==> config.mk <==
export PLATFORM = asap7
export DESIGN_NAME = serial_adder
export DESIGN_NICKNAME = d
export VERILOG_FILES = /design/src/rtl/serial_adder.sv
export SDC_FILE = /design/constraint.sdc
export NUM_CORES = 1
export LEC_CHECK = 0
export ABC_AREA = 1
export ABC_CLOCK_PERIOD_IN_PS = 150
export BUFFER_PORTS_ARGS = -buffer_cell BUFx2_ASAP7_75t_R
export CORE_MARGIN = 2.5
export CORE_UTILIZATION = 52
export CORNER = BC
export CTS_CLUSTER_SIZE = 25
export DETAILED_ROUTE_END_ITERATION = 10
export PLACE_DENSITY_LB_ADDON = 0.25
export REMOVE_ABC_BUFFERS = 1
export SYNTH_ARGS = -nofsm -noshare
export SYNTH_HDL_FRONTEND = slang
export SYNTH_SLANG_ARGS = --single-unit
==> constraint.sdc <==
# times in ps, capacitances in fF
create_clock -name clk -period 150 [get_ports clk]
set_input_delay 15 -clock clk [delete_from_list [all_inputs] [get_ports clk]]
set_output_delay 15 -clock clk [all_outputs]
set_load 0.5 [all_outputs]
==> src/rtl/serial_adder.sv <==
// ============================================================================
// Module   : serial_adder
// Brief    : Bit-serial WIDTH-bit adder around one full-adder cell, LSB first.
//            Optional subtract mode when SERIAL_ADDER_SUB_EN is defined.
// Revision : 1.0 - initial release
// ============================================================================
`default_nettype none

module serial_adder_fa (
  output logic ripout,
  output logic c,
  input  logic a,
  input  logic b,
  input  logic ripin
);
  assign c      = a ^ b ^ ripin;
  assign ripout = (a & b) | (ripin & (a ^ b));
endmodule

module serial_adder #(
  parameter int WIDTH = 8
) (
  input  logic             clk,
  input  logic             rst,
  input  logic             start,
  input  logic [WIDTH-1:0] a,
  input  logic [WIDTH-1:0] b,
  input  logic             cin,
`ifdef SERIAL_ADDER_SUB_EN
  input  logic             sub,
`endif
  output logic             busy,
  output logic             done,
  output logic [WIDTH-1:0] sum,
  output logic             cout
);

  localparam int CNT_W = $clog2(WIDTH + 1);
  localparam logic [CNT_W-1:0] C_LAST = CNT_W'(WIDTH - 1);

  typedef enum logic [1:0] {
    S_IDLE  = 2'd0,
    S_SHIFT = 2'd1,
    S_DONE  = 2'd2
  } state_t;

  state_t           r_state;
  logic [WIDTH-1:0] r_a_sr;
  logic [WIDTH-1:0] r_b_sr;
  logic [WIDTH-1:0] r_res_sr;
  logic             r_carry;
  logic [CNT_W-1:0] r_cnt;

  logic             w_fa_sum;
  logic             w_fa_carry;
  logic [WIDTH-1:0] w_res_next;
  logic [WIDTH-1:0] w_b_load;
  logic             w_c_load;

  serial_adder_fa u_fa (
    .ripout (w_fa_carry),
    .c      (w_fa_sum),
    .a      (r_a_sr[0]),
    .b      (r_b_sr[0]),
    .ripin  (r_carry)
  );

  // Each new sum bit enters at the MSB so the LSB lands at bit 0 after WIDTH shifts.
  generate
    if (WIDTH == 1) begin : g_res_w1
      assign w_res_next = w_fa_sum;
    end else begin : g_res_wn
      assign w_res_next = {w_fa_sum, r_res_sr[WIDTH-1:1]};
    end
  endgenerate

`ifdef SERIAL_ADDER_SUB_EN
  // Two's-complement subtract: a + ~b + 1; cin is ignored in this mode.
  assign w_b_load = sub ? ~b : b;
  assign w_c_load = sub ? 1'b1 : cin;
`else
  assign w_b_load = b;
  assign w_c_load = cin;
`endif

  always_ff @(posedge clk) begin
    if (rst) begin
      r_state  <= S_IDLE;
      r_a_sr   <= '0;
      r_b_sr   <= '0;
      r_res_sr <= '0;
      r_carry  <= 1'b0;
      r_cnt    <= '0;
      busy     <= 1'b0;
      done     <= 1'b0;
      sum      <= '0;
      cout     <= 1'b0;
    end else begin
      case (r_state)
        S_IDLE, S_DONE: begin
          done <= 1'b0;
          if (start) begin
            r_a_sr   <= a;
            r_b_sr   <= w_b_load;
            r_carry  <= w_c_load;
            r_res_sr <= '0;
            r_cnt    <= '0;
            busy     <= 1'b1;
            r_state  <= S_SHIFT;
          end else begin
            r_state  <= S_IDLE;
          end
        end
        S_SHIFT: begin
          r_a_sr   <= r_a_sr >> 1;
          r_b_sr   <= r_b_sr >> 1;
          r_res_sr <= w_res_next;
          r_carry  <= w_fa_carry;
          r_cnt    <= r_cnt + 1'b1;
          if (r_cnt == C_LAST) begin
            sum     <= w_res_next;
            cout    <= w_fa_carry;
            busy    <= 1'b0;
            done    <= 1'b1;
            r_state <= S_DONE;
          end
        end
        default: begin
          busy    <= 1'b0;
          done    <= 1'b0;
          r_state <= S_IDLE;
        end
      endcase
    end
  end

endmodule

`default_nettype wire

==> impl_metrics.yaml, run 1 <==
outcome:
  status: "complete, no violations"
logic_synthesis:
  synthAdderAreaFrac: 0.00701
  synth_warnings: 1
  yosysUniqueCellTypes: 23
  avgSynthCellArea_um2: 0.132
  synth_area_leaders: "DFFHQNx1, AOI21x1, NOR2x1"
  synth_area_um2: 29.1
  synth_compound_area_frac: 0.252
  synth-async-reset-ratio: 0
  synth_commonest_cells: "DFFHQNx1, INVx1, NOR2x1"
  synth_xor_area_frac: 0
  synth_comb_area_leader: "compound AO/OA/AOI/OAI gates"
  ys_ff_latch: 41
  synth_top_area_frac: 0.411
  yosysMostFrequentCell: "DFFHQNx1"
  synthCells: 220
  synthSimpleGateAreaFrac: 0.223
  synth_top_area_cell: "DFFHQNx1"
  synth-seq-area-share: 0.411
  synthFlopType: "DFFHQNx1"
cts:
  cts.sinks: 41
  cts_made_buffers: 5
  path_clk_slew_ps: 29
  cts-root-buf: "BUFx2"
  cts.path.max_buffers: 2
  cts-htree-levels: 2
  clock_latency_ps: 40
  cts_tree: "built"
sta:
  finalHoldViolations: 0
  period_share: 0.976
  slew_violations: 0
  worst_slew_pin_slew_ps: 56.4
  setup_viol: 0
  clock_skew_ps: 3.63
  finalSetupTns_ps: 0
  max_freq_mhz: 6830
  relSlewSlack: 0.824
  period_minus_slack_ps: 146
setup_path:
  slowest_stage: "DFFHQNx1"
  path_cells: "BUFx3 -> NAND2x2 -> INVx5 -> NOR2x2 -> BUFx6f -> NAND2x1 -> AOI21x1"
  criticalPathCategory: "flip-flop to flip-flop"
  worst_setup_path_end_kind: "flip-flop"
  arrival_ps: 176
  critPathTopFamily: "flip-flops"
  cpPeakStageDelay_ps: 46
  cp.required_ps: 180
  crit_fanout: 6
  start_kind: "flip-flop"
  path_buf_inv: 3
grt:
  grt_overflow: 0
  grt_pass1_wl_um: 906
  grt_pass1_vias: 1973
  grt_max_degree: 18
  track_usage: 0.0453
floorplan:
  dieArea_um2: 156
  design.core.area_um2: 51.9
  die_y_um: 12.5
  io_pins: 31
  die_w_um: 12.5
  initial_core_util: 0.561
  rows: 26
worst_hold_path:
  hp-class: "input port to flip-flop"
route:
  firstDrtPassIters: 4
  routed_wirelength_um: 553
  num_vias: 2036
  drtIter0Drc: 32
  vias_per_cell: 5.66
  wire_per_inst_um: 1.54
  detail-route-antenna-nets: 0
  drc: 0
finish:
  final_nets: 329
  drive_gt1_frac: 0.364
  n_fill_cell: 261
  antenna_cells: 0
  area_growth_pct: 29.0
  final_util: 0.723
power:
  p_leak_nw: 22.3
  finalPower_w: 0.000852
  powerDensity_nw_per_um2: 22700
  ir_worst_vdd_uv: 4070
flow_run:
  maxCapViolations: 0
placed_design:
  post-dp-hpwl_um: 399
  io_buffers: 30
  gp_congestion: 0.532
==> placed cells by master, fill, tap and decap left out, types with 2 or more instances in the layout <==
cell type	synthesis	layout
NOR2x2	2	2
NAND3x1	4	4
BUFx3	5	19
AOI22x1	15	15
BUFx2	1	69
NOR2x1	29	29
AO22x2	2	2
AOI21x1	24	24
AO22x1	5	5
NAND2x1	27	27
AO21x1	3	3
NAND2x2	4	4
BUFx6f	3	7
OA21x2	4	4
DFFHQNx1	41	41
OAI21x1	5	5
INVx1	40	40
==> what timing repair did <==
item,CTS,global route
hold buffers,34,0
setup buffers,1,4
resized for setup,0,3
setup endpoints to repair,6,15
gates cloned,0,2
pin swaps,0,1
hold endpoints to repair,17,0
==> power by group <==
part	total, W	switching [W]	internal (W)
Clock	0.000232	0.000137	0.0000941
Combinational	0.000184	0.000101	0.0000827
Sequential	0.000437	0.00000670	0.000430
==> through the flow <==
step | setup WS [ps] | cell area (µm²) | cells | hold WS [ps]
3_5_place_dp | 1.70 | 33.8 | 312 | 30.5
5_1_grt | -1.50 | 37.6 | 360 | 0.850
6_report | 3.64 | 37.6 | 360 | 1.85
4_1_cts | 1.96 | 37.0 | 354 | 0.948
3_3_place_gp | 3.28 | 33.8 | 312 | 30.3
2_1_floorplan | -121 | 27.9 | 210 | 9.73
==> registers in the layout, summed over array words and instances (netlist names) <==
name	count
r_b_sr	8
r_carry	1
sum	8
done	1
r_a_sr	8
cout	1
r_res_sr	7
busy	1
r_state	2
r_cnt	4
==> logic make-up after synthesis <==
group | Yosys count
compound gates | 59
fa+ha+maj | 1
buf+inv | 52
flops | 41
simple gates | 67
==> worst paths after layout <==
check	cells past startpoint	slack [ps]	start	to
worst max register to register	7	4	r_state[0]	r_b_sr[6]
worst max-delay path	7	4	r_state[0]	r_b_sr[6]
worst min register to register	1	37	r_res_sr[6]	sum[5]
worst min-delay path	3	2	rst	r_carry
==> metal layers <==
layer | global-route usage | wire length [µm]
M2 | 0.0890 | 204
M3 | 0.0917 | 273
M4 | 0.0245 | 55
M5 | 0.0146 | 20
M6 | 0 | 0
M7 | 0 | 0
==> cell type report <==
class                           count  area (µm²)  area share
Clock buffer                        6       0.598      0.0159
Clock inverter                      1      0.0729     0.00194
Inverter                           42        1.91      0.0509
Multi-Input combinational cell    127        14.0       0.374
Sequential cell                    41        12.0       0.318
Tap cell                           52        1.52      0.0404
Timing Repair Buffer               91        7.46       0.199
==> worst register-to-register path, stage by stage, from the launching register on <==
cell,delay [ps]
DFFHQNx1,46
BUFx3,19
NAND2x2,11
INVx5,8
NOR2x2,15
BUFx6f,19
NAND2x1,10
AOI21x1,8
Power figures use the tool's default switching activity.
==> run 2, diff against run 1 <==
--- a/config.mk
+++ b/config.mk
@@ -6,10 +6,10 @@
 export NUM_CORES = 1
 export LEC_CHECK = 0
 export ABC_AREA = 1
-export ABC_CLOCK_PERIOD_IN_PS = 150
+export ABC_CLOCK_PERIOD_IN_PS = 163
 export BUFFER_PORTS_ARGS = -buffer_cell BUFx2_ASAP7_75t_R
 export CORE_MARGIN = 2.5
-export CORE_UTILIZATION = 52
+export CORE_UTILIZATION = 55
 export CORNER = BC
 export CTS_CLUSTER_SIZE = 25
 export DETAILED_ROUTE_END_ITERATION = 10
==> constraint.sdc (replaced) <==
# times in ps, capacitances in fF
create_clock -name clk -period 163 [get_ports clk]
set_input_delay 16.3 -clock clk [delete_from_list [all_inputs] [get_ports clk]]
set_output_delay 16.3 -clock clk [all_outputs]
set_load 0.5 [all_outputs]
==> run 2 against run 1 <==
Via count down 1.3%. Combinational power fell by 19%. Total power rose by 4.5%. Critical path depth shrank 3. Largest power group unchanged. Wire length fell by 5.4%. Sequential share of layout area up 0.69 points. Register-to-register slack better by 4 ps. Highest routed layer unchanged. Clock-buffer cell count rose by 2. First-iteration DRC count increased by 130%. Global-route usage fell by 0.070 points. Flip-flop and latch count is the same.
==> impl_metrics.yaml, run 2 (synthesis gave the netlist of run 1 again) <==
setup_path:
  cp.required_ps: 202
  arrival_ps: 195
  r2r_cells: 4
  r2r-start: "r_state[0]"
  r2r_slack_ps: 8
  slowest_stage: "DFFHQNx1"
  cp_num_cells: 4
  crit_fanout: 21
  path_buf_inv: 1
  r2r_end: "sum[7]"
  endpoint: "sum[7]"
  critPathTopFamily: "flip-flops"
  path_cells: "NOR2x1 -> BUFx3 -> NAND3x1 -> AOI21x1"
  worst_setup_path_end_kind: "flip-flop"
  start_kind: "flip-flop"
  cpPeakStageDelay_ps: 54
  criticalPathCategory: "flip-flop to flip-flop"
  critical_path.startpoint: "r_state[0]"
cts:
  cts.path.max_buffers: 2
  cts-htree-levels: 2
  cts_tree: "built"
  cts_setup_buffers: 0
  cts-root-buf: "BUFx2"
  cts.sinks: 41
  path_clk_slew_ps: 29
  clock_latency_ps: 40
  cts_made_buffers: 5
route:
  num_vias: 2009
  drc: 0
  vias_per_cell: 5.79
  firstDrtPassIters: 2
  drtIter0Drc: 73
  detail-route-antenna-nets: 0
  routed_wirelength_um: 523
  wire_per_inst_um: 1.51
finish:
  mostFrequentLayoutCell: "BUFx2"
  antenna_cells: 0
  area_growth_pct: 26.2
  final_nets: 315
  reg_top3: "r_a_sr x8, r_b_sr x8, sum x8"
  drive_gt1_frac: 0.336
  layout_common_cells: "BUFx2, DFFHQNx1, INVx1, NOR2x1, NAND2x1"
  final_util: 0.724
  n_fill_cell: 273
sta:
  clock_skew_ps: 3.31
  period_minus_slack_ps: 155
  rsz0062_at_grt: "false"
  slew_violations: 0
  setup_viol: 0
  timing.final.ws_setup_ps: 7.68
  worst_slew_pin_slew_ps: 63.9
  relSlewSlack: 0.800
  finalHoldViolations: 0
  max_freq_mhz: 6440
  period_share: 0.953
floorplan:
  dieArea_um2: 151
  die_w_um: 12.3
  io_pins: 31
  rows: 26
  initial_core_util: 0.573
  design.core.area_um2: 50.8
  die_y_um: 12.3
power:
  p_leak_nw: 21.6
  ir_worst_vdd_uv: 6620
  powerDensity_nw_per_um2: 24200
grt:
  grt_overflow: 0
  grt_pass1_wl_um: 876
  grt_max_degree: 22
  track_usage: 0.0446
  grt_pass1_vias: 1909
placed_design:
  io_buffers: 30
  post-dp-hpwl_um: 377
  place_ws_ps: 9.73
  gp_congestion: 0.527
worst_hold_path:
  hp-class: "input port to flip-flop"
flow_run:
  maxCapViolations: 0
outcome:
  status: "complete, no violations"
==> run 2: through the flow <==
stage	instance area, µm²	setup TNS [ps]	hold slack, ps	cells	power [W]
floorplan	27.9	-3194	11.0	210	0.000503
global route	36.8	0	1.54	347	0.000915
detailed placement	32.9	0	31.9	303	0.000547
CTS	36.7	0	0.264	346	0.000892
finish	36.8	0	2.71	347	0.000891
global placement	32.9	0	31.9	303	0.000546
==> run 2: report_power, final <==
part	switching [W]	internal, W	total [W]
Clock	0.000133	0.000206	0.000340
Sequential	0.00000652	0.000396	0.000403
Combinational	0.0000873	0.0000612	0.000149
==> run 2: area by class of cell <==
| type | instances | area (µm²) | share of cell area |
|---|---|---|---|
| Sequential cell | 41 | 12.0 | 0.325 |
| Clock buffer | 8 | 1.27 | 0.0345 |
| Inverter | 42 | 1.91 | 0.0520 |
| Timing Repair Buffer | 77 | 6.07 | 0.165 |
| Tap cell | 52 | 1.52 | 0.0413 |
| Multi-Input combinational cell | 127 | 14.0 | 0.382 |
==> run 2: worst min-delay path: cells and delay by family <==
| kind | cells | cell delay [ps] |
|---|---|---|
| buffers and inverters | 2 | 23 |
| AOI/OAI and AO/OA | 1 | 8 |
| and+or+nand+nor | 1 | 8 |
==> run 2: worst min path at each step <==
stage | endpoint | cells after the start | startpoint
6_report | r_b_sr[7] | 4 | b[7]
2_1_floorplan | cout | 1 | rst
3_3_place_gp | r_b_sr[6] | 3 | b[6]
3_5_place_dp | r_a_sr[3] | 3 | a[3]
5_1_grt | r_b_sr[7] | 4 | b[7]
4_1_cts | r_a_sr[7] | 4 | a[7]
==> run 2: repair_timing <==
action                                 CTS  global route
endpoints found under the hold margin   22             1
resized for setup                        0             0
hold buffers                            35             1
==> run 2: per-layer routing <==
metal / routed length, µm / GRT usage / vias up
M5: 32 / 0.0203 / 0
M2: 189 / 0.0888 / 1078
M7: 0 / 0 / -
M4: 48 / 0.0241 / 21
M3: 252 / 0.0851 / 70
M1: - / - / 840
M6: 0 / 0 / 0
==> run 3, diff against run 2 <==
--- a/config.mk
+++ b/config.mk
@@ -5,8 +5,7 @@
 export SDC_FILE = /design/constraint.sdc
 export NUM_CORES = 1
 export LEC_CHECK = 0
-export ABC_AREA = 1
-export ABC_CLOCK_PERIOD_IN_PS = 163
+export ABC_AREA = 0
 export BUFFER_PORTS_ARGS = -buffer_cell BUFx2_ASAP7_75t_R
 export CORE_MARGIN = 2.5
 export CORE_UTILIZATION = 55
@@ -17,4 +16,6 @@
 export REMOVE_ABC_BUFFERS = 1
 export SYNTH_ARGS = -nofsm -noshare
 export SYNTH_HDL_FRONTEND = slang
+export SYNTH_HIERARCHICAL = 1
+export SYNTH_MINIMUM_KEEP_SIZE = 0
 export SYNTH_SLANG_ARGS = --single-unit
==> run 3 against run 2 <==
Synthesized cell count shrank 5.9%. Global-route usage grew 0.49 points. Wire length grew 14%. Cell count shrank 11%. First-iteration DRC count grew 29%. Core utilization shrank 1.9 points. Non-clock buffer count shrank 14. Clock skew grew 0.22 ps. Combinational power shrank 17%. Via count grew 11%. Critical path type unchanged.
==> impl_metrics.yaml, run 3 <==
outcome:
  status: "complete, no violations"
finish:
  n_fill_cell: 254
  drive_gt1_frac: 0.473
  seq_area_um2: 12.0
  final_nets: 278
  area_growth_pct: 19.2
  mostFrequentLayoutCell: "BUFx2"
  multi_input_area_um2: 12.7
  antenna_cells: 0
  reg_top3: "r_a_sr x8, r_b_sr x8, sum x8"
  layout_common_cells: "BUFx2, DFFHQNx1, INVx1, OA211x2, OA21x2"
  instances_no_fill: 308
route:
  firstDrtPassIters: 4
  drc: 0
  detail-route-antenna-nets: 0
  drtIter0Drc: 94
  wire_per_inst_um: 1.93
  vias_per_cell: 7.21
  num_vias: 2221
  routed_wirelength_um: 595
logic_synthesis:
  synthFlopType: "DFFHQNx1"
  synth_top_area_frac: 0.424
  yosysUniqueCellTypes: 26
  synth_area_leaders: "DFFHQNx1, OA211x2, OA21x2"
  synth_area_um2: 28.2
  synth-async-reset-ratio: 0
  synth_warnings: 33
  synth_commonest_cells: "DFFHQNx1, INVx1, OA211x2"
  ys_ff_latch: 41
  synthCells: 207
  synth-seq-area-share: 0.424
  yosysMostFrequentCell: "DFFHQNx1"
  synth_top_area_cell: "DFFHQNx1"
  avgSynthCellArea_um2: 0.136
sta:
  period_share: 0.957
  clock_skew_ps: 3.53
  setup_viol: 0
  period_minus_slack_ps: 156
  finalHoldViolations: 0
  rsz0062_at_grt: "false"
  max_freq_mhz: 6410
  slew_violations: 0
  worst_slew_pin_slew_ps: 58.1
  relSlewSlack: 0.818
  finalSetupTns_ps: 0
setup_path:
  cp_num_cells: 6
  worst_setup_path_end_kind: "flip-flop"
  r2r_cells: 6
  timing.critical_path.mode_cell: "INVx1"
  path_buf_inv: 3
  crit_fanout: 2
  arrival_ps: 186
  cp.required_ps: 193
  cpPeakStageDelay_ps: 49
  critPathTopFamily: "adder cells"
  criticalPathCategory: "flip-flop to flip-flop"
  slowest_stage: "FAx1"
  path_cells: "INVx1 -> FAx1 -> INVx3 -> INVx1 -> AND5x1 -> AOI211x1"
  start_kind: "flip-flop"
cts:
  cts_tree: "built"
  cts_setup_buffers: 0
  clock_latency_ps: 41
  cts.sinks: 41
  cts.path.max_buffers: 2
  cts_made_buffers: 5
  cts-root-buf: "BUFx2"
  cts-htree-levels: 2
  path_clk_slew_ps: 30
  ctsResizeCount: 0
floorplan:
  design.core.area_um2: 47.7
  initial_core_util: 0.591
  io_pins: 31
  rows: 25
  die_y_um: 12.2
  dieArea_um2: 148
  die_w_um: 12.2
placed_design:
  place_inst: 281
  gp_congestion: 0.536
  post-dp-hpwl_um: 426
  io_buffers: 30
grt:
  track_usage: 0.0494
  grt_pass1_wl_um: 969
  grt_max_degree: 34
  grt_overflow: 0
  grt_pass1_vias: 1978
power:
  sw_frac_of_total: 0.268
  clock_power_share: 0.297
  switching_power_w: 0.000202
  p_leak_nw: 20.0
  combPwrFrac: 0.165
  ir_worst_vdd_uv: 4880
  seqPwrFrac: 0.538
  powerDensity_nw_per_um2: 22400
  intPower_w: 0.000551
flow_run:
  maxCapViolations: 0
worst_hold_path:
  hp-class: "input port to flip-flop"
  min_path_cells: 4
run 3: cell count changes after synthesis, sizes merged, moves of 10 or more:
cell   delta
AOI22    -15
NOR2     -31
OA211    +21
BUF      +10
AOI21    -24
AO32     +17
OA21     +16
NAND2    -30
run 3: tightest hold or removal path: cells and delay by family:
kind,cells,cell delay [ps]
buf+inv,1,11
compound gates,1,15
simple gates,2,22
run 3: power by group through the flow:
| stage | clock network (W) | registers, W | logic [W] |
|---|---|---|---|
| 5_1_grt | 0.000238 | 0.000406 | 0.000129 |
| 6_report | 0.000224 | 0.000405 | 0.000124 |
| 3_3_place_gp | 0 | 0.000419 | 0.000111 |
| 4_1_cts | 0.000227 | 0.000405 | 0.000119 |
| 2_1_floorplan | 0 | 0.000423 | 0.0000775 |
| 3_5_place_dp | 0 | 0.000420 | 0.000113 |
run 3: final timing paths:
check / from / endpoint / slack (ps)
min: cin / r_carry / 9
max reg2reg: r_a_sr[0] / sum[7] / 7
max: r_a_sr[0] / sum[7] / 7
min reg2reg: r_res_sr[2] / r_res_sr[1] / 36
run 3: repair_timing:
action / 4_1_cts / 5_1_grt
hold endpoints to repair: 11 / 7
hold buffers: 12 / 7
endpoints found under the setup margin: 0 / 0
run 3: cells by family (layout without fill, tap and decap cells):
group / Yosys count / count (layout) / share of synthesized area
AO/OA/AOI/OAI: 78 / 78 / 0.347
flip-flops: 41 / 41 / 0.424
adder cells (fa/ha/maj): 1 / 1 / 0.00723
buffers and inverters: 61 / 112 / 0.126
AND/OR/NAND/NOR: 26 / 26 / 0.0966
run 3: final cells by class:
class                           count  area share
Tap cell                           50      0.0433
Timing Repair Buffer               63       0.146
Sequential cell                    41       0.355
Inverter                           41      0.0555
Clock inverter                      2     0.00433
Clock buffer                        6      0.0178
Multi-Input combinational cell    105       0.378
run 3: per-stage QoR:
step	power [W]	area [µm²]	setup slack (ps)	utilization	hold slack [ps]
after floorplan	0.000500	26.5	-74.7	-	11.6
after global placement	0.000530	31.5	7.96	0.660	34.1
after detailed placement	0.000533	31.5	4.26	0.660	34.3
after CTS	0.000751	33.1	6.45	0.694	0.0482
after global routing	0.000773	33.7	1.54	0.705	6.98
final	0.000753	33.7	7.00	0.705	9.18
run 3: routing by layer:
metal,global-route usage,vias to the layer above,routed length [µm]
M1,-,856,-
M2,0.106,1160,211
M3,0.0946,181,299
M4,0.0198,24,59
M5,0.0199,0,25
M6,0,0,0
M7,0,-,0
